## src/rtl/float_addsub_pkg.sv

```systemverilog
// Shared types and constants for the parametrised floating-point adder/subtractor.
package float_addsub_pkg;

    typedef enum logic [2:0] {
        IDLE,
        ALIGN,
        ADD,
        NORM,
        ROUND,
        DONE
    } state_e;

    localparam int FLAG_INVALID   = 3;
    localparam int FLAG_OVERFLOW  = 2;
    localparam int FLAG_UNDERFLOW = 1;
    localparam int FLAG_INEXACT   = 0;

    function automatic int fp_bias(input int exp_w);
        return (1 << (exp_w - 1)) - 1;
    endfunction

    // Positive infinity, right-aligned in a 64-bit container.
    function automatic logic [63:0] fp_inf(input int exp_w, input int man_w);
        return ((64'd1 << exp_w) - 64'd1) << man_w;
    endfunction

    // Canonical quiet NaN: sign 0, exponent all-ones, fraction MSB set.
    function automatic logic [63:0] fp_qnan(input int exp_w, input int man_w);
        return fp_inf(exp_w, man_w) | (64'd1 << (man_w - 1));
    endfunction

endpackage

```

## src/rtl/param_float_addsub_if.sv

```systemverilog
// Start/busy/valid handshake bundle for the FP adder; FPADD_FLAGS_EN adds the flags output.
interface param_float_addsub_if #(
    parameter int EXP_W = 3,
    parameter int MAN_W = 4
);
    localparam int W = 1 + EXP_W + MAN_W;

    logic         start;
    logic         op;
    logic [W-1:0] a;
    logic [W-1:0] b;
    logic [W-1:0] sum;
    logic         valid;
    logic         busy;
`ifdef FPADD_FLAGS_EN
    logic [3:0]   flags;
`endif

    modport master (
        output start, op, a, b,
        input  sum, valid, busy
`ifdef FPADD_FLAGS_EN
        , input flags
`endif
    );

    modport slave (
        input  start, op, a, b,
        output sum, valid, busy
`ifdef FPADD_FLAGS_EN
        , output flags
`endif
    );

endinterface

```

## src/rtl/float_lzc.sv

```systemverilog
// Combinational leading-zero counter; an all-zero input returns WIDTH.
module float_lzc #(
    parameter  int WIDTH = 8,
    localparam int CNT_W = $clog2(WIDTH + 1)
) (
    input  logic [WIDTH-1:0] in_i,
    output logic [CNT_W-1:0] count_o
);

    always_comb begin
        // NOTE: give every always_comb output a value before any branch so no latch is inferred.
        count_o = CNT_W'(WIDTH);
        for (int i = 0; i < WIDTH; i++) begin
            if (in_i[i]) count_o = CNT_W'(WIDTH - 1 - i);
        end
    end

endmodule

```

## src/rtl/param_float_addsub.sv

```systemverilog
// Multi-cycle FP add/sub with RNE rounding, flush-to-zero and inf/NaN handling.
// Define FPADD_FLAGS_EN to add the {invalid, overflow, underflow, inexact} flags output.
module param_float_addsub
    import float_addsub_pkg::*;
#(
    parameter int EXP_W = 3,
    parameter int MAN_W = 4
) (
    input logic                clk,
    input logic                reset,
    param_float_addsub_if.slave bus
);
    localparam int W   = 1 + EXP_W + MAN_W;
    localparam int SW  = MAN_W + 5;   // carry, hidden, fraction, G, R, S
    localparam int LZW = $clog2(SW);
    localparam int XW  = ((EXP_W > LZW) ? EXP_W : LZW) + 2;
    localparam logic [W-1:0]          QNAN     = W'(fp_qnan(EXP_W, MAN_W));
    localparam logic [W-1:0]          PINF     = W'(fp_inf(EXP_W, MAN_W));
    localparam logic signed [XW-1:0]  EXP_ZERO = '0;
    localparam logic signed [XW-1:0]  EXP_MAX  = XW'((1 << EXP_W) - 1);

    state_e state_q, state_d;
    logic [W-1:0]          a_q, b_q, spec_val_q, sum_q;
    logic                  op_q, sign_q, sub_q, zsign_q, special_q, zero_q, uf_q, valid_q;
    logic signed [XW-1:0]  exp_q;
    logic [SW-1:0]         big_q, small_q, res_q;

    // Unpack and align.
    logic                  a_sign, b_sign, a_zero, b_zero, a_inf, b_inf, a_nan, b_nan;
    logic                  swap, inf_clash, special;
    logic [EXP_W-1:0]      a_exp, b_exp, big_exp, small_exp, exp_diff;
    logic [W-2:0]          a_mag, b_mag;
    logic [SW-1:0]         a_sig, b_sig, small_sig, aligned;
    logic [2*SW-1:0]       shifted;
    logic [31:0]           shamt;
    logic [W-1:0]          spec_val;

    assign a_sign    = a_q[W-1];
    assign b_sign    = b_q[W-1] ^ op_q;
    assign a_exp     = a_q[W-2:MAN_W];
    assign b_exp     = b_q[W-2:MAN_W];
    assign a_zero    = (a_exp == '0);
    assign b_zero    = (b_exp == '0);
    assign a_inf     = (a_exp == '1) && (a_q[MAN_W-1:0] == '0);
    assign b_inf     = (b_exp == '1) && (b_q[MAN_W-1:0] == '0);
    assign a_nan     = (a_exp == '1) && (a_q[MAN_W-1:0] != '0);
    assign b_nan     = (b_exp == '1) && (b_q[MAN_W-1:0] != '0);
    assign a_mag     = a_zero ? '0 : a_q[W-2:0];
    assign b_mag     = b_zero ? '0 : b_q[W-2:0];
    assign a_sig     = {1'b0, !a_zero, a_mag[MAN_W-1:0], 3'b000};
    assign b_sig     = {1'b0, !b_zero, b_mag[MAN_W-1:0], 3'b000};
    assign swap      = (b_mag > a_mag);
    assign big_exp   = swap ? b_mag[W-2:MAN_W] : a_mag[W-2:MAN_W];
    assign small_exp = swap ? a_mag[W-2:MAN_W] : b_mag[W-2:MAN_W];
    assign small_sig = swap ? a_sig : b_sig;
    assign exp_diff  = big_exp - small_exp;
    // Clamping at SW pushes every bit below the window so sticky still sees them.
    assign shamt     = (32'(exp_diff) > 32'(SW)) ? 32'(SW) : 32'(exp_diff);
    assign shifted   = {small_sig, {SW{1'b0}}} >> shamt;
    assign aligned   = shifted[2*SW-1:SW] | SW'(|shifted[SW-1:0]);
    assign inf_clash = a_inf && b_inf && (a_sign != b_sign);

    always_comb begin
        special  = 1'b1;
        spec_val = QNAN;
        if (a_nan || b_nan || inf_clash) spec_val = QNAN;
        else if (a_inf)                  spec_val = {a_sign, PINF[W-2:0]};
        else if (b_inf)                  spec_val = {b_sign, PINF[W-2:0]};
        else                             special  = 1'b0;
    end

    // Normalise.
    logic [LZW-1:0]        lz;
    logic [SW-1:0]         norm;
    logic signed [XW-1:0]  exp_n;

    float_lzc #(.WIDTH(SW - 1)) u_lzc (
        .in_i    (res_q[SW-2:0]),
        .count_o (lz)
    );

    always_comb begin
        norm  = res_q << lz;
        exp_n = exp_q - $signed(XW'(lz));
        if (res_q[SW-1]) begin
            norm  = {1'b0, res_q[SW-1:2], res_q[1] | res_q[0]};
            exp_n = exp_q + XW'(1);
        end
    end

    // Round to nearest even and assemble.
    logic                  g_bit, r_bit, s_bit, rnd_inc, ovf;
    logic [MAN_W+1:0]      mant_r;
    logic [MAN_W-1:0]      frac_r;
    logic signed [XW-1:0]  exp_r;
    logic [W-1:0]          result;

    assign g_bit   = res_q[2];
    assign r_bit   = res_q[1];
    assign s_bit   = res_q[0];
    assign rnd_inc = g_bit & (r_bit | s_bit | res_q[3]);
    assign mant_r  = {1'b0, res_q[SW-2:3]} + (MAN_W + 2)'(rnd_inc);
    assign frac_r  = mant_r[MAN_W+1] ? mant_r[MAN_W:1] : mant_r[MAN_W-1:0];
    assign exp_r   = exp_q + $signed(XW'(mant_r[MAN_W+1]));
    assign ovf     = !special_q && !zero_q && !uf_q && (exp_r >= EXP_MAX);

    always_comb begin
        result = {sign_q, exp_r[EXP_W-1:0], frac_r};
        if (special_q)   result = spec_val_q;
        else if (zero_q) result = {zsign_q, {(W-1){1'b0}}};
        else if (uf_q)   result = {sign_q, {(W-1){1'b0}}};
        else if (ovf)    result = {sign_q, PINF[W-2:0]};
    end

`ifdef FPADD_FLAGS_EN
    logic       invalid_q;
    logic [3:0] flags_q, flags_d;

    always_comb begin
        flags_d                 = '0;
        flags_d[FLAG_INVALID]   = special_q & invalid_q;
        flags_d[FLAG_OVERFLOW]  = ovf;
        flags_d[FLAG_UNDERFLOW] = !special_q && uf_q;
        flags_d[FLAG_INEXACT]   = !special_q && (g_bit | r_bit | s_bit | ovf | uf_q);
    end

    assign bus.flags = flags_q;
`endif

    always_comb begin
        state_d = state_q;
        case (state_q)
            IDLE:    if (bus.start) state_d = ALIGN;
            ALIGN:   state_d = ADD;
            ADD:     state_d = NORM;
            NORM:    state_d = ROUND;
            ROUND:   state_d = DONE;
            DONE:    state_d = IDLE;
            default: state_d = IDLE;
        endcase
    end

    always_ff @(posedge clk) begin
        // NOTE: sequential state uses <= so every register samples pre-edge values.
        if (reset) begin
            state_q <= IDLE;
            sum_q   <= '0;
            valid_q <= 1'b0;
`ifdef FPADD_FLAGS_EN
            flags_q <= '0;
`endif
        end else begin
            state_q <= state_d;
            valid_q <= (state_q == ROUND);
            if (state_q == ROUND) begin
                sum_q   <= result;
`ifdef FPADD_FLAGS_EN
                flags_q <= flags_d;
`endif
            end
        end
    end

    // NOTE: pipeline datapath registers are left unreset; each is written before it is read.
    always_ff @(posedge clk) begin
        case (state_q)
            IDLE: if (bus.start) begin
                a_q  <= bus.a;
                b_q  <= bus.b;
                op_q <= bus.op;
            end
            ALIGN: begin
                sign_q     <= swap ? b_sign : a_sign;
                sub_q      <= a_sign ^ b_sign;
                zsign_q    <= a_sign & b_sign;
                exp_q      <= $signed(XW'(big_exp));
                big_q      <= swap ? b_sig : a_sig;
                small_q    <= aligned;
                special_q  <= special;
                spec_val_q <= spec_val;
`ifdef FPADD_FLAGS_EN
                invalid_q  <= inf_clash;
`endif
            end
            ADD: res_q <= sub_q ? big_q - small_q : big_q + small_q;
            NORM: begin
                res_q  <= norm;
                exp_q  <= exp_n;
                zero_q <= (res_q == '0);
                uf_q   <= (res_q != '0) && (exp_n <= EXP_ZERO);
            end
            default: ;
        endcase
    end

    assign bus.sum   = sum_q;
    assign bus.valid = valid_q;
    assign bus.busy  = (state_q inside {ALIGN, ADD, NORM, ROUND});

endmodule

```

## src/flat_wrapper.sv

```systemverilog
// flat-port wrapper written by rule: the top's interface ports become plain ports
module param_float_addsub_flat import float_addsub_pkg::*;
#(
    parameter int EXP_W = 3,
    parameter int MAN_W = 4
)
  (clk, reset, bus_start, bus_op, bus_a, bus_b, bus_sum, bus_valid, bus_busy);
  param_float_addsub_if #(.EXP_W(EXP_W), .MAN_W(MAN_W)) bus_i ();
  input logic clk;
  input logic reset;
  input wire logic [$bits(bus_i.start)-1:0] bus_start;
  input wire logic [$bits(bus_i.op)-1:0] bus_op;
  input wire logic [$bits(bus_i.a)-1:0] bus_a;
  input wire logic [$bits(bus_i.b)-1:0] bus_b;
  output wire logic [$bits(bus_i.sum)-1:0] bus_sum;
  output wire logic [$bits(bus_i.valid)-1:0] bus_valid;
  output wire logic [$bits(bus_i.busy)-1:0] bus_busy;
  assign bus_i.start = bus_start;
  assign bus_i.op = bus_op;
  assign bus_i.a = bus_a;
  assign bus_i.b = bus_b;
  assign bus_sum = bus_i.sum;
  assign bus_valid = bus_i.valid;
  assign bus_busy = bus_i.busy;
  param_float_addsub #(.EXP_W(EXP_W), .MAN_W(MAN_W)) u_core (.clk(clk), .reset(reset), .bus(bus_i));
endmodule
```

## config.mk

```make
export PLATFORM = ihp-sg13g2
export DESIGN_NAME = param_float_addsub_flat
export DESIGN_NICKNAME = d
export VERILOG_FILES = /design/src/rtl/float_addsub_pkg.sv /design/src/rtl/param_float_addsub_if.sv /design/src/rtl/float_lzc.sv /design/src/rtl/param_float_addsub.sv /design/src/flat_wrapper.sv
export SDC_FILE = /design/constraint.sdc
export NUM_CORES = 1
export LEC_CHECK = 0
export BUFFER_PORTS_ARGS = -buffer_cell sg13g2_buf_2
export CAP_MARGIN = 40
export CORE_ASPECT_RATIO = 0.9
export CORE_MARGIN = 18
export CORE_UTILIZATION = 30
export DETAILED_ROUTE_END_ITERATION = 10
export GPL_TIMING_DRIVEN = 0
export HOLD_SLACK_MARGIN = 0.1
export PLACE_DENSITY = 0.47
export SETUP_SLACK_MARGIN = 0.5
export SLEW_MARGIN = 10
export SYNTH_ARGS = -nofsm -noshare
export SYNTH_HDL_FRONTEND = slang
export SYNTH_SLANG_ARGS = --single-unit
export TNS_END_PERCENT = 50
```

## constraint.sdc

```tcl
create_clock -name clk -period 2.2 [get_ports clk]
set_input_delay 0.44 -clock clk [delete_from_list [all_inputs] [get_ports clk]]
set_output_delay 0.44 -clock clk [all_outputs]
set_load 0.02 [all_outputs]
```

# Yosys cells after proc, flatten, opt, wreduce, memory -nomap -nowiden
# Index checks and enable logic that the tools add are counted.
[totals]
out_inout_bits = 10
wordCells = 107
input_bits = 20
register_bits = 76
[op_classes]
n_shift = 2
add_sub_neg = 7
reduce_logical = 32
mux = 30
eq_ne = 8
n_lt_le_gt_ge = 3
bitwise = 7
[op_table]
columns = ["cell", "count"]
rows = [
  ["8-bit 2-to-1 mux", 6],
  ["4-bit 2-to-1 mux", 9],
  ["7-bit 2-to-1 mux", 4],
  ["9-bit 2-to-1 mux", 2],
  ["9-bit case mux with 2 select lines", 1],
  ["18-bit by 3-bit right shift with 18-bit output", 1],
  ["3-bit case mux with 5 select lines", 1],
  ["6-bit case mux with 2 select lines", 1],
  ["4-bit nonzero test", 3],
  ["1-bit logical AND", 10],
  ["9-bit adder", 1],
  ["3-bit equality test, second input constant", 3],
  ["3-bit zero test", 3],
  ["9-bit zero test", 1],
  ["3-bit 2-to-1 mux", 3],
  ["9-bit by 1-bit bitwise OR with 9-bit output", 1],
  ["9-bit nonzero test", 1],
  ["9-bit OR reduction", 1],
  ["9-bit by 4-bit << shifter with 9-bit output", 1],
  ["9-bit subtractor", 1],
  ["4-bit zero test", 2],
  ["7-bit greater-than comparator", 1],
  ["5-bit by 1-bit adder with 6-bit output", 1],
  ["6-bit by 2-bit adder with 6-bit output", 1],
  ["other kinds (19)", 30],
]

# Longest topological paths before layout
# Gate-level depths: netlist (run 1).
[depth]
ltp_word = 12
depth_mapped = 11
depth_no_buf = 8

# Hierarchy
# A second synthesis (run 1) with hierarchy kept.
[hier_totals]
hier_cells = 643
area_unflattened_um2 = 9160.3
[by_module_without_submodules]
columns = ["mod", "cells_per_inst", "area_per_inst_um2", "seq_area_each_um2", "instances"]
rows = [
  ["param_float_addsub", 627, 9004.2, 3184.3, 1],
  ["float_lzc", 16, 156.0, 0.0, 1],
]

# Least setup slack after synthesis (run 1)
# No wires, ideal clock.
[synth_path]
path_kind = "reg2reg"
from = "register u_core.res_q[1]"
to = "register u_core.exp_q[3]"
setup_time_ns = 0.119
arrival_time_ns = 1.560
stages_incl_launch_ff = 11
period_less_slack_ns = 1.679
required_time_ns = 2.081
setup_slack_ns = 0.521
cell_sequence = "dfrbpq_1 > buf_16 > nand2b_2 > a221oi_1 > nor4_2 > a221oi_1 > buf_4 > a221oi_1 > xnor2_1 > mux2_1 > a21o_1"
[synth_via]
elab_chain_cells = 10
[synth_rtl]
columns = ["element", "line", "text"]
rows = [
  ["start, declared", "param_float_addsub.sv:26", "logic [SW-1:0] big_q, small_q, res_q;"],
  ["start signal, assigned", "param_float_addsub.sv:185", "ADD: res_q <= sub_q ? big_q - small_q : big_q + small_q;"],
  ["start signal, assigned", "param_float_addsub.sv:187", "res_q <= norm;"],
  ["4-bit 2-to-1 mux (7 in a row)", "float_lzc.sv:14", "if (in_i[i]) count_o = CNT_W'(WIDTH - 1 - i);"],
  ["6-bit by 5-bit subtractor with 6-bit output", "param_float_addsub.sv:84", "exp_n = exp_q - $signed(XW'(lz));"],
  ["6-bit 2-to-1 mux", "param_float_addsub.sv:85", "if (res_q[SW-1]) begin"],
  ["6-bit case mux with 2 select lines", "param_float_addsub.sv:166", "case (state_q)"],
  ["end signal, assigned", "param_float_addsub.sv:176", "exp_q <= $signed(XW'(big_exp));"],
  ["end signal, assigned", "param_float_addsub.sv:188", "exp_q <= exp_n;"],
  ["end, declared", "param_float_addsub.sv:25", "logic signed [XW-1:0] exp_q;"],
]
# No other way between the ends.
# A chain may end at the register's enable or synchronous reset.

# Worst setup path in the final report (run 1)
[layout_path]
from = "register u_core.res_q[4]"
to = "register u_core.exp_q[4]"
[layout_via]
elab_chain_cells = 7
[layout_rtl]
columns = ["element", "line"]
rows = [
  ["4-bit 2-to-1 mux (4 in a row)", "float_lzc.sv:14"],
  ["6-bit by 5-bit subtractor with 6-bit output", "param_float_addsub.sv:84"],
  ["6-bit 2-to-1 mux", "param_float_addsub.sv:85"],
  ["6-bit case mux with 2 select lines", "param_float_addsub.sv:166"],
]
# No other way between the ends.

==> results by group, run 1 <==
Worst setup path
  – Critical Path RT: 2.37 ns
  – Setup slack, reg-to-reg: 0.41 ns
  – WS Path Type: flip-flop to flip-flop
  – Worst setup path end: u_core.exp_q[4]$_SDFFCE_PN0P_
  – Worst reg-to-reg path cell count: 15
  – Worst Path Max Fanout: 5
  – Setup crit end kind: flip-flop
  – Crit path from: u_core.res_q[4]$_DFFE_PP_
  – Worst r2r src: u_core.res_q[4]$_DFFE_PP_
  – CP arrival: 1.95 ns
  – Reg2reg end: u_core.exp_q[4]$_SDFFCE_PN0P_
  – Setup crit start kind: flip-flop

Clock tree
  – Hold_buf cts: 0
  – CTS tree: done
  – Root buf cell: buf_8
  – Worst-path clk slew: 0.03 ns
  – Worst skew pair latency: 0.30 ns
  – CTS sink count: 65
  – Max Root-Sink Buffers: 2
  – TritonCTS buffer count: 17
  – H-tree depth: 4

Placed design
  – Number of I/O port buffers: 28
  – GP Congestion: 0.5083
  – Dpl hpwl: 16800 µm
  – Placed cell count: 786

Synth
  – Post-Syn Area: 9319 µm²
  – Post-synthesis mux area share: 10.38%
  – Syn Area/Cell: 14.16 µm²
  – Netlist cell types: 40
  – Largest family of logic cells by synthesized area: simple AND/OR/NAND/NOR gates
  – Seq/Total Area, Yosys: 34.17%
  – Post-synthesis simple-gate area fraction: 25.59%
  – Post-synthesis xor/xnor area fraction: 4.362%
  – Syn Inst Count: 658
  – Compound-Gate Fraction of Synth Area: 17.21%
  – Count of state elements after synthesis: 65
  – YS warnings: 1

Layout
  – Fin cells: 894
  – Layout cell share with drive strength beyond 1: 17.11%
  – Nets: 901
  – Final Core Density: 40.73%
  – Antenna Cells: 0
  – Layout overhead on the synthesized area: 31.62%

Timing
  – Max-fanout violation count: 1
  – Fin Hold WS: 0.2875 ns
  – RSZ-0062 raised after global routing: yes
  – Setup violators final: 0
  – Setup Skew: 0.01447 ns
  – Relative slew slack: 84.55%
  – Fin crit period: 1.786 ns
  – Peak Freq: 559.9 MHz
  – Fin. max-slew vios: 0
  – Hold Fails Final Rpt: 0
  – Worst-Margin Slew: 0.3875 ns
  – Final cycle utilization of the critical path: 81.18%

Floorplan
  – Rows: 43
  – Die height: 203.2 µm
  – N_taps: 0
  – Core Area: 30120 µm²
  – Num ports: 30
  – Die Area: 45070 µm²
  – Die width: 221.8 µm
  – Initial Util: 30.94%

Power
  – Pleak: 1.184 µW
  – Int Pwr: 5193 µW
  – Share of power burned in registers: 28.5%
  – Pwr/cell area: 645.8 nW/µm²
  – Switching Fraction: 34.42%
  – Net switching power: 2726 µW
  – Clock Power Share: 19.9%
  – Worst VDD drop: 8.002 mV
  – Comb power frac: 51.5%

Drt
  – WL Metal3: 10850 µm
  – DR iter-0 viols: 358
  – Detailed Routing Iterations Pass 1: 4
  – WL Metal2: 10890 µm
  – Top Metal Used: Metal5
  – Post-route antenna net violation count: 0
  – DR vias/cell: 5.972
  – Via count: 5339
  – Detailed Route WL: 22400 µm
  – DRC Markers: 0
  – Metal4 Wirelength: 654 µm
  – Routed wire length per instance: 25.05 µm

Global route
  – GRT Residual Overflow: 0
  – Initial antenna violation count: 0
  – First-pass GRT wire length: 34740 µm
  – Vias in the first global route: 5472
  – Global Route Usage Sum: 6.598%
  – Largest net degree at the start of global routing: 17

Job
  – Max-cap viol count: 0

Run status
  – Status: finished with violations
  – Failing checks: fanout limit

Worst hold path
  – Hold crit path type: flip-flop to flip-flop
  – Hold Path Origin: u_core.bus.sum[0]$_SDFFE_PP0P_
  – Hold Path Stages: 2
==> state kept, by name, indices dropped and copies added, names as in the netlist <==
signal             cells
u_core.res_q           9
u_core.a_q             8
u_core.b_q             8
u_core.bus.sum         8
u_core.small_q         8
u_core.exp_q           6
u_core.big_q           5
u_core.state_q         3
u_core.spec_val_q      2
u_core.bus.valid       1
u_core.op_q            1
u_core.sign_q          1
u_core.special_q       1
u_core.sub_q           1
u_core.uf_q            1
u_core.zero_q          1
u_core.zsign_q         1
==> power by group through the flow <==
stage                     combinational, µW  clock, µW  sequential, µW
final                                  4080       1580            2260
after global routing                   4440       1670            2300
after CTS                              3710       1620            2250
after detailed placement               3330          0            2260
after global placement                 3180          0            2250
after floorplan                        2560          0            2210
==> cells in the final DEF, fill, tap and decap left out, types with 8 or more instances in the layout <==
cell | Yosys | routed
a21o_1 | 15 | 15
a21oi_1 | 47 | 43
a221oi_1 | 24 | 24
a22oi_1 | 14 | 14
and2_1 | 16 | 16
buf_1 | 39 | 111
buf_16 | 1 | 20
buf_2 | 10 | 54
buf_4 | 5 | 9
buf_8 | 4 | 22
dfrbpq_1 | 65 | 59
inv_1 | 33 | 43
mux2_1 | 47 | 47
nand2_1 | 61 | 55
nand2_2 | 3 | 9
nand2b_1 | 18 | 18
nand3_1 | 29 | 29
nor2_1 | 54 | 51
nor2_2 | 5 | 8
nor2b_1 | 14 | 11
nor3_1 | 27 | 24
o21ai_1 | 52 | 52
tiehi | 1 | 65
xnor2_1 | 21 | 21
==> synth_stat cells (all sizes together) <==
library cell | n | area share (%)
a21o | 15 | 2.0
and4 | 2 | 0.31
a221oi | 24 | 3.7
nand3 | 29 | 2.8
a22oi | 14 | 1.6
a21oi | 48 | 4.7
xnor2 | 21 | 3.3
nand2 | 64 | 5.1
nor4 | 9 | 1.3
dfrbpq | 65 | 34
mux4 | 3 | 1.2
or4 | 1 | 0.16
nand4 | 7 | 0.82
nor2b | 15 | 1.5
and3 | 3 | 0.41
and2 | 16 | 1.6
or3 | 7 | 0.95
nor2 | 59 | 4.8
mux2 | 47 | 9.2
inv | 33 | 1.9
or2 | 5 | 0.49
buf | 59 | 6.3
o21ai | 52 | 5.1
nand3b | 5 | 0.68
tiehi | 1 | 0.078
xor2 | 7 | 1.1
nand2b | 19 | 1.9
nor3 | 28 | 2.8
==> cell type report <==
cell class	count	area, µm²
multi-input combinational	500	5472
fill	1936	17850
tie	65	471.7
clock buffer	17	749.3
inverter	33	192.3
timing repair buffer	140	1390
sequential	65	3195
buffer	59	713.1
clock inverter	15	81.65
==> worst min-delay path by stage <==
stage                                         end
6_report           u_core.bus.sum[0]$_SDFFE_PP0P_
5_1_grt            u_core.state_q[2]$_SDFFE_PP0P_
4_1_cts            u_core.state_q[2]$_SDFFE_PP0P_
3_5_place_dp       u_core.bus.sum[0]$_SDFFE_PP0P_
3_3_place_gp       u_core.bus.sum[1]$_SDFFE_PP0P_
2_1_floorplan  u_core.spec_val_q[3]$_SDFFCE_PP1P_
==> worst max-delay path, cell delays in order (launching register included) <==
cell	delay (ns)
dfrbpq_2	0.19
buf_8	0.08
buf_16	0.07
nor2_2	0.09
buf_1	0.10
and2_1	0.11
a221oi_1	0.09
buf_2	0.11
buf_1	0.09
nor3_2	0.13
a221oi_1	0.06
buf_2	0.11
buf_2	0.09
mux2_1	0.14
mux2_1	0.16
o21ai_1	0.05
==> what timing repair did <==
item	4_1_cts	5_1_grt
endpoints found under the hold margin	0	0
setup endpoints to repair	33	44
pin swaps	22	21
setup buffers	44	32
gates resized for setup	61	47
==> routing by layer <==
layer	GRT usage, %	vias to the layer above
Metal5	0	-
Metal3	12.00	149
Metal1	-	2763
Metal2	14.54	2425
Metal4	0.01915	2
==> kinds of logic after synthesis <==
logic type,after synthesis
simple gates,269
compound gates,153
mux,50
xor+xnor,28
buf+inv,92
other cells,1
flops,65
==> through the flow <==
step	setup TNS, ns	power (µW)	cell area, µm²	worst slack [ns]
floorplan	0	4773	9783	0.5212
global placement	0	5424	10040	0.2641
detailed placement	-0.01062	5584	10300	-0.01062
CTS	0	7573	11740	0.4472
global route	0	8401	12270	0.3386
finish	0	7921	12270	0.4140
Note: power is estimated with default switching activity, not from simulation.
==> inputs of run 2 (changes only) <==
--- a/config.mk
+++ b/config.mk
@@ -13,7 +13,7 @@
 export DETAILED_ROUTE_END_ITERATION = 10
 export GPL_TIMING_DRIVEN = 0
 export HOLD_SLACK_MARGIN = 0.1
-export PLACE_DENSITY = 0.47
+export PLACE_DENSITY = 0.49
 export SETUP_SLACK_MARGIN = 0.5
 export SLEW_MARGIN = 10
 export SYNTH_ARGS = -nofsm -noshare
==> constraint.sdc (replaced) <==
create_clock -name clk -period 1.5 [get_ports clk]
set_input_delay 0.3 -clock clk [delete_from_list [all_inputs] [get_ports clk]]
set_output_delay 0.3 -clock clk [all_outputs]
set_load 0.02 [all_outputs]
==> results by group, run 2 (synthesis results as in run 1) <==
Clock tree
  – Root buf cell: buf_8
  – Worst skew pair latency: 0.30 ns (about the same)
  – Worst-path clk slew: 0.03 ns (about the same)
  – Hold_buf cts: 0 (unchanged)
  – TritonCTS buffer count: 17 (unchanged)
  – CTS tree: done
  – Max Root-Sink Buffers: 2 (unchanged)
  – H-tree depth: 4 (unchanged)
  – CTS sink count: 65 (unchanged)

Timing
  – Fin Hold WS: 0.1543 ns (-0.1332 ns)
  – Fin crit period: 1.764 ns (-0.02230 ns)
  – Final worst slack: -0.2637 ns (-0.6777 ns)
  – Final cycle utilization of the critical path: 117.6% (+36 points)
  – Setup Skew: 0.004951 ns (-0.009521 ns)
  – Peak Freq: 567.0 MHz (+1.3%)
  – Fin. max-slew vios: 0 (unchanged)
  – Setup violators final: 25 (+25)
  – Hold Fails Final Rpt: 0 (unchanged)
  – Worst-Margin Slew: 0.2944 ns (-0.09309 ns)
  – RSZ-0062 raised after global routing: yes
  – Relative slew slack: 88.26% (+3.7 points)
  – Max-fanout violation count: 1 (unchanged)

Power
  – Net switching power: 4166 µW (+53%)
  – Pwr Total: 12300 µW (+55%)
  – Comb power frac: 54.2% (+2.7 points)
  – Pwr/cell area: 930.0 nW/µm² (+44%)
  – Clock Power Share: 18.8% (-1.1 points)
  – Switching Fraction: 33.86% (-0.56 points)
  – Pleak: 1.149 µW (-3.0%)
  – Int Pwr: 8137 µW (+57%)
  – Share of power burned in registers: 27.0% (-1.5 points)
  – Worst VDD drop: 30.57 mV (+280%)

Worst setup path
  – Worst path depth: 19 (+4)
  – Crit path max-delay family: buffers and inverters
  – Critical Path Most Common Cell: buf_1
  – Setup crit start kind: flip-flop
  – Worst Path Max Fanout: 4 (-1)
  – Slowest cell on the critical path: dfrbpq_1
  – Setup crit end kind: flip-flop
  – Slowest stage delay, CP: 0.18 ns (about the same)
  – Cell Chain, Critical Path: buf_8 -> buf_16 -> xor2_1 -> buf_2 -> buf_8 -> nor3_2 -> o21ai_1 -> buf_1 -> buf_1 -> buf_1 -> buf_1 -> buf_1 -> buf_1 -> buf_2 -> buf_2 -> buf_1 -> buf_1 -> buf_2 -> o21ai_1
  – WS Path Type: flip-flop to flip-flop
  – CP Buf/Inv Count: 15 (+8)
  – Critical Path RT: 1.67 ns (-0.70 ns)
  – CP arrival: 1.93 ns (-0.02 ns)
  – Worst reg-to-reg path cell count: 19 (+4)

Floorplan
  – Die Area: 45070 µm² (unchanged)
  – Die width: 221.8 µm (unchanged)
  – Initial Util: 30.94% (unchanged)
  – Core Area: 30120 µm² (unchanged)
  – Die height: 203.2 µm (unchanged)
  – Rows: 43 (unchanged)
  – N_taps: 0 (unchanged)
  – Num ports: 30 (unchanged)

Drt
  – DR vias/cell: 5.917 (-0.93%)
  – Via count: 5461 (+2.3%)
  – Metal4 Wirelength: 945 µm (+44%)
  – Routed wire length per instance: 24.89 µm (-0.64%)
  – WL Metal3: 10860 µm (+0.16%)
  – DRC Markers: 0 (unchanged)
  – Post-route antenna net violation count: 0 (unchanged)
  – WL Metal2: 11150 µm (+2.4%)
  – DR iter-0 viols: 395 (+10%)
  – Detailed Routing Iterations Pass 1: 4 (unchanged)
  – Detailed Route WL: 22980 µm (+2.6%)

Layout
  – Nets: 930 (+3.2%)
  – Register area: 3201 µm² (+0.17%)
  – Most flops, register: u_core.res_q
  – Most frequent cells in the layout: buf_1 (97), buf_2 (69), tiehi (65)
  – Layout cell share with drive strength beyond 1: 24.27% (+7.2 points)
  – Area of the multi-input gates: 5597 µm² (+2.3%)
  – # fillers: 1863 (-3.8%)
  – Layout overhead on the synthesized area: 41.98%
  – Antenna Cells: 0 (unchanged)
  – Commonest non-fill, non-tap cell in the layout: buf_1
  – Max FFs per register: 9 (unchanged)

Global route
  – GRT Residual Overflow: 0 (unchanged)
  – Initial antenna violation count: 0 (unchanged)
  – Vias in the first global route: 5543 (+1.3%)
  – First-pass GRT wire length: 35420 µm (+2.0%)
  – Global Route Usage Sum: 6.732% (+0.13 points)
  – Largest net degree at the start of global routing: 17 (unchanged)

Job
  – Max-cap viol count: 0 (unchanged)

Run status
  – Failing checks: fanout limit, setup timing
  – Status: finished with violations

Placed design
  – Dpl hpwl: 16640 µm (-0.94%)
  – Post-place setup slack: -0.6066 ns (-0.5959 ns)
  – Number of I/O port buffers: 28 (unchanged)
  – GP Congestion: 0.5028 (-1.1%)

Worst hold path
  – Hold Path Stages: 2 (unchanged)
  – Hold crit path type: primary input to flip-flop
[run 2: timing repair]
action / in CTS / in global routing
endpoints found under the hold margin: 0 / 0
gates cloned: 0 / 0
endpoints found under the setup margin: 65 / 65
pin swaps: 50 / 47
resized for setup: 110 / 87
setup buffers: 79 / 26
[run 2: power groups by stage]
stage	Clock, µW	Combinational [µW]	Sequential [µW]
final	2320	6660	3320
after global routing	2440	7200	3360
after CTS	2360	5860	3320
after detailed placement	0	4960	3330
after global placement	0	4770	3310
after floorplan	0	3880	3250
[run 2: per-layer routing]
metal	GRT usage, %	vias to the layer above	share of wire (%)
Metal2	15.19	2455	49
Metal1	-	2818	-
Metal5	0	-	0.078
Metal4	0.08617	6	4.1
Metal3	11.92	182	47
[run 2: final cells by class]
type	count	share of cell area, %
Multi-Input combinational cell	500	42.31
Sequential cell	65	24.19
Timing Repair Buffer	169	14.73
Buffer	59	7.529
Clock buffer	17	5.664
Tie cell	65	3.566
Inverter	33	1.399
Clock inverter	15	0.6171
[run 2: worst paths after layout]
path	startpoint	end	slack, ns
min	reset	u_core.state_q[2]$_SDFFE_PP0P_	0.15
max	u_core.b_q[4]$_DFFE_PP_	u_core.small_q[7]$_SDFFCE_PP0P_	-0.26
max reg2reg	u_core.b_q[4]$_DFFE_PP_	u_core.small_q[7]$_SDFFCE_PP0P_	-0.26
min reg2reg	u_core.bus.sum[2]$_SDFFE_PP0P_	u_core.bus.sum[2]$_SDFFE_PP0P_	0.28
[run 2: stage by stage]
stage / std cells / setup TNS [ns] / cell area [µm²] / util [%]
finish: 923 / -3.666 / 13230 / 43.93
global route: 923 / -6.604 / 13230 / 43.93
CTS: 897 / -2.638 / 12490 / 41.46
detailed placement: 786 / -11.84 / 10430 / 34.62
global placement: 750 / -4.145 / 10170 / 33.76
floorplan: 722 / -0.3050 / 9912 / -
==> inputs of run 3 (changes only) <==
--- a/config.mk
+++ b/config.mk
@@ -13,6 +13,7 @@
 export DETAILED_ROUTE_END_ITERATION = 10
 export GPL_TIMING_DRIVEN = 0
 export HOLD_SLACK_MARGIN = 0.1
+export MAX_ROUTING_LAYER = Metal4
 export PLACE_DENSITY = 0.49
 export SETUP_SLACK_MARGIN = 0.5
 export SLEW_MARGIN = 10
==> constraint.sdc (replaced) <==
create_clock -name clk -period 1.5 [get_ports clk]
set_input_delay 0.3 -clock clk [delete_from_list [all_inputs] [get_ports clk]]
set_output_delay 0.3 -clock clk [all_outputs]
set_load 0.005 [all_outputs]
==> results by group, run 3 (synthesis results as in run 1) <==
Run status
  – Status: finished with violations
  – Failing checks: fanout limit, setup timing

Clock tree
  – TritonCTS buffer count: 17 (unchanged)
  – Worst skew pair latency: 0.30 ns (about the same)
  – CTS sink count: 65 (unchanged)
  – CTS tree: done
  – Worst-path clk slew: 0.03 ns (about the same)
  – Hold_buf cts: 0 (unchanged)
  – Root buf cell: buf_8
  – Max Root-Sink Buffers: 2 (unchanged)
  – H-tree depth: 4 (unchanged)

Placed design
  – Dpl hpwl: 16640 µm (unchanged)
  – Number of I/O port buffers: 28 (unchanged)
  – Post-place setup slack: -0.6066 ns (unchanged)
  – GP Congestion: 0.6229 (+24%)

Timing
  – Hold Fails Final Rpt: 0 (unchanged)
  – Fin. max-slew vios: 0 (unchanged)
  – RSZ-0062 raised after global routing: yes
  – Setup Skew: 0.005364 ns (+0.0004135 ns)
  – Relative slew slack: 88.37% (+0.11 points)
  – Peak Freq: 561.9 MHz (-0.91%)
  – Max-fanout violation count: 1 (unchanged)
  – Fin Hold WS: 0.1514 ns (-0.002943 ns)
  – Fin crit period: 1.780 ns (+0.01611 ns)
  – Final cycle utilization of the critical path: 118.7% (+1.1 points)
  – Worst-Margin Slew: 0.2916 ns (-0.002807 ns)
  – Setup violators final: 24 (-4.0%)
  – Final worst slack: -0.2798 ns (-0.01611 ns)

Drt
  – Routed wire length per instance: 25.05 µm (+0.63%)
  – DRC Markers: 0 (unchanged)
  – Detailed Route WL: 23020 µm (+0.20%)
  – Detailed Routing Iterations Pass 1: 5 (+1)
  – DR vias/cell: 5.899 (-0.30%)
  – Post-route antenna net violation count: 0 (unchanged)
  – DR iter-0 viols: 359 (-9.1%)
  – Via count: 5421 (-0.73%)

Layout
  – Nets: 926 (-0.43%)
  – Commonest non-fill, non-tap cell in the layout: buf_1
  – Layout overhead on the synthesized area: 42.17%
  – Antenna Cells: 0 (unchanged)
  – Most flops, register: u_core.res_q
  – # fillers: 1858 (-0.27%)
  – Most frequent cells in the layout: buf_1 (93), buf_2 (68), tiehi (65)
  – Layout cell share with drive strength beyond 1: 24.27% (about the same)
  – Max FFs per register: 9 (unchanged)

Global route
  – Vias in the first global route: 5584 (+0.74%)
  – First-pass GRT wire length: 35520 µm (+0.28%)
  – GRT Residual Overflow: 0 (unchanged)
  – Largest net degree at the start of global routing: 17 (unchanged)
  – GR Util Metal4: 0.04787% (-0.038 points)
  – GRT Max-Usage Layer: Metal2
  – Initial antenna violation count: 0 (unchanged)
  – GR Util Metal2: 15.26% (+0.077 points)
  – Global Route Usage Sum: 9.284% (+2.6 points)
  – Metal3 Use GR: 11.90% (-0.015 points)

Worst setup path
  – Worst r2r src: u_core.res_q[0]$_DFFE_PP_
  – Crit path max-delay family: buffers and inverters
  – Critical Path RT: 1.68 ns (about the same)
  – Reg2reg end: u_core.exp_q[4]$_SDFFCE_PN0P_
  – CP arrival: 1.96 ns (+0.03 ns)
  – Setup crit start kind: flip-flop
  – Setup crit end kind: flip-flop
  – Critical Path Most Common Cell: a221oi_1
  – Setup slack, reg-to-reg: -0.28 ns (-0.02 ns)
  – Slowest cell on the critical path: dfrbpq_2
  – WS Path Type: flip-flop to flip-flop
  – Cell Chain, Critical Path: buf_8 -> buf_16 -> nand2b_2 -> a221oi_1 -> buf_2 -> nor4_2 -> a221oi_1 -> buf_4 -> a221oi_1 -> buf_2 -> buf_8 -> mux2_1 -> mux2_1 -> o21ai_1
  – Worst reg-to-reg path cell count: 14 (-5)
  – CP Buf/Inv Count: 6 (-9)
  – Worst Path Max Fanout: 5 (+1)
  – Slowest stage delay, CP: 0.18 ns (about the same)

Power
  – Pleak: 1.151 µW (+0.14%)
  – Worst VDD drop: 30.64 mV (+0.24%)
  – Int Pwr: 8134 µW (about the same)
  – Pwr/cell area: 927.1 nW/µm² (-0.31%)
  – Comb power frac: 54.1% (about the same)
  – Net switching power: 4147 µW (-0.45%)
  – Switching Fraction: 33.76% (-0.094 points)
  – Pwr Total: 12280 µW (-0.17%)
  – Clock Power Share: 18.9% (about the same)
  – Share of power burned in registers: 27.1% (about the same)

Floorplan
  – Die Area: 45070 µm² (unchanged)
  – Die height: 203.2 µm (unchanged)
  – Die width: 221.8 µm (unchanged)
  – Core Area: 30120 µm² (unchanged)
  – Rows: 43 (unchanged)
  – N_taps: 0 (unchanged)
  – Num ports: 30 (unchanged)
  – Initial Util: 30.94% (unchanged)

Worst hold path
  – Hold Path Stages: 2 (unchanged)
  – Hold crit path type: primary input to flip-flop
  – Hold Path Origin: reset
  – Hold path endpoint: u_core.state_q[2]$_SDFFE_PP0P_

Job
  – Max-cap viol count: 0 (unchanged)
[run 3: area by class of cell]
type	count	area [µm²]	area share (%)
Sequential cell	65	3199	24.14
Inverter	33	185.1	1.397
Timing Repair Buffer	165	1965	14.83
Multi-Input combinational cell	500	5597	42.25
Clock buffer	17	749.3	5.656
Tie cell	65	471.7	3.561
Clock inverter	15	81.65	0.6163
Buffer	59	999.7	7.546
[run 3: power groups by stage]
| stage | sequential (µW) | combinational (µW) | clock (µW) |
|---|---|---|---|
| final | 3330 | 6640 | 2320 |
| after detailed placement | 3330 | 4960 | 0 |
| after global routing | 3370 | 7180 | 2440 |
| after global placement | 3310 | 4760 | 0 |
| after CTS | 3320 | 5850 | 2360 |
| after floorplan | 3250 | 3880 | 0 |
[run 3: worst max-delay path by stage]
stage                         startpoint                            end  slack, ns  cells past startpoint
4_1_cts        u_core.res_q[1]$_DFFE_PP_  u_core.exp_q[4]$_SDFFCE_PN0P_      -0.19                     13
2_1_floorplan  u_core.res_q[1]$_DFFE_PP_  u_core.exp_q[3]$_SDFFCE_PN0P_      -0.15                     10
3_3_place_gp   u_core.res_q[3]$_DFFE_PP_  u_core.exp_q[3]$_SDFFCE_PN0P_      -0.42                     10
3_5_place_dp   u_core.res_q[0]$_DFFE_PP_  u_core.exp_q[3]$_SDFFCE_PN0P_      -0.61                     11
5_1_grt        u_core.res_q[0]$_DFFE_PP_  u_core.exp_q[4]$_SDFFCE_PN0P_      -0.38                     14
6_report       u_core.res_q[0]$_DFFE_PP_  u_core.exp_q[4]$_SDFFCE_PN0P_      -0.28                     14
[run 3: repair_timing]
item                                    in CTS  in global routing
cloned                                       0                  0
resized for setup                          110                 89
setup buffers                               79                 22
pin swaps                                   50                 46
endpoints found under the setup margin      65                 65
[run 3: metrics by stage]
stage               cell area (µm²)  cells  utilization (%)  TNS [ns]
floorplan                      9912    722                -   -0.3050
global placement              10170    750            33.76    -4.145
detailed placement            10430    786            34.62    -11.84
CTS                           12490    897            41.46    -2.638
global route                  13250    919            43.99    -6.659
finish                        13250    919            43.99    -3.752
[run 3: per-layer routing]
layer | wire length [µm] | share of wire [%] | vias to the layer above
Metal5 | 0 | 0 | -
Metal4 | 879 | 3.8 | 0
Metal3 | 10900 | 47 | 148
Metal2 | 11240 | 49 | 2461
Metal1 | - | - | 2812
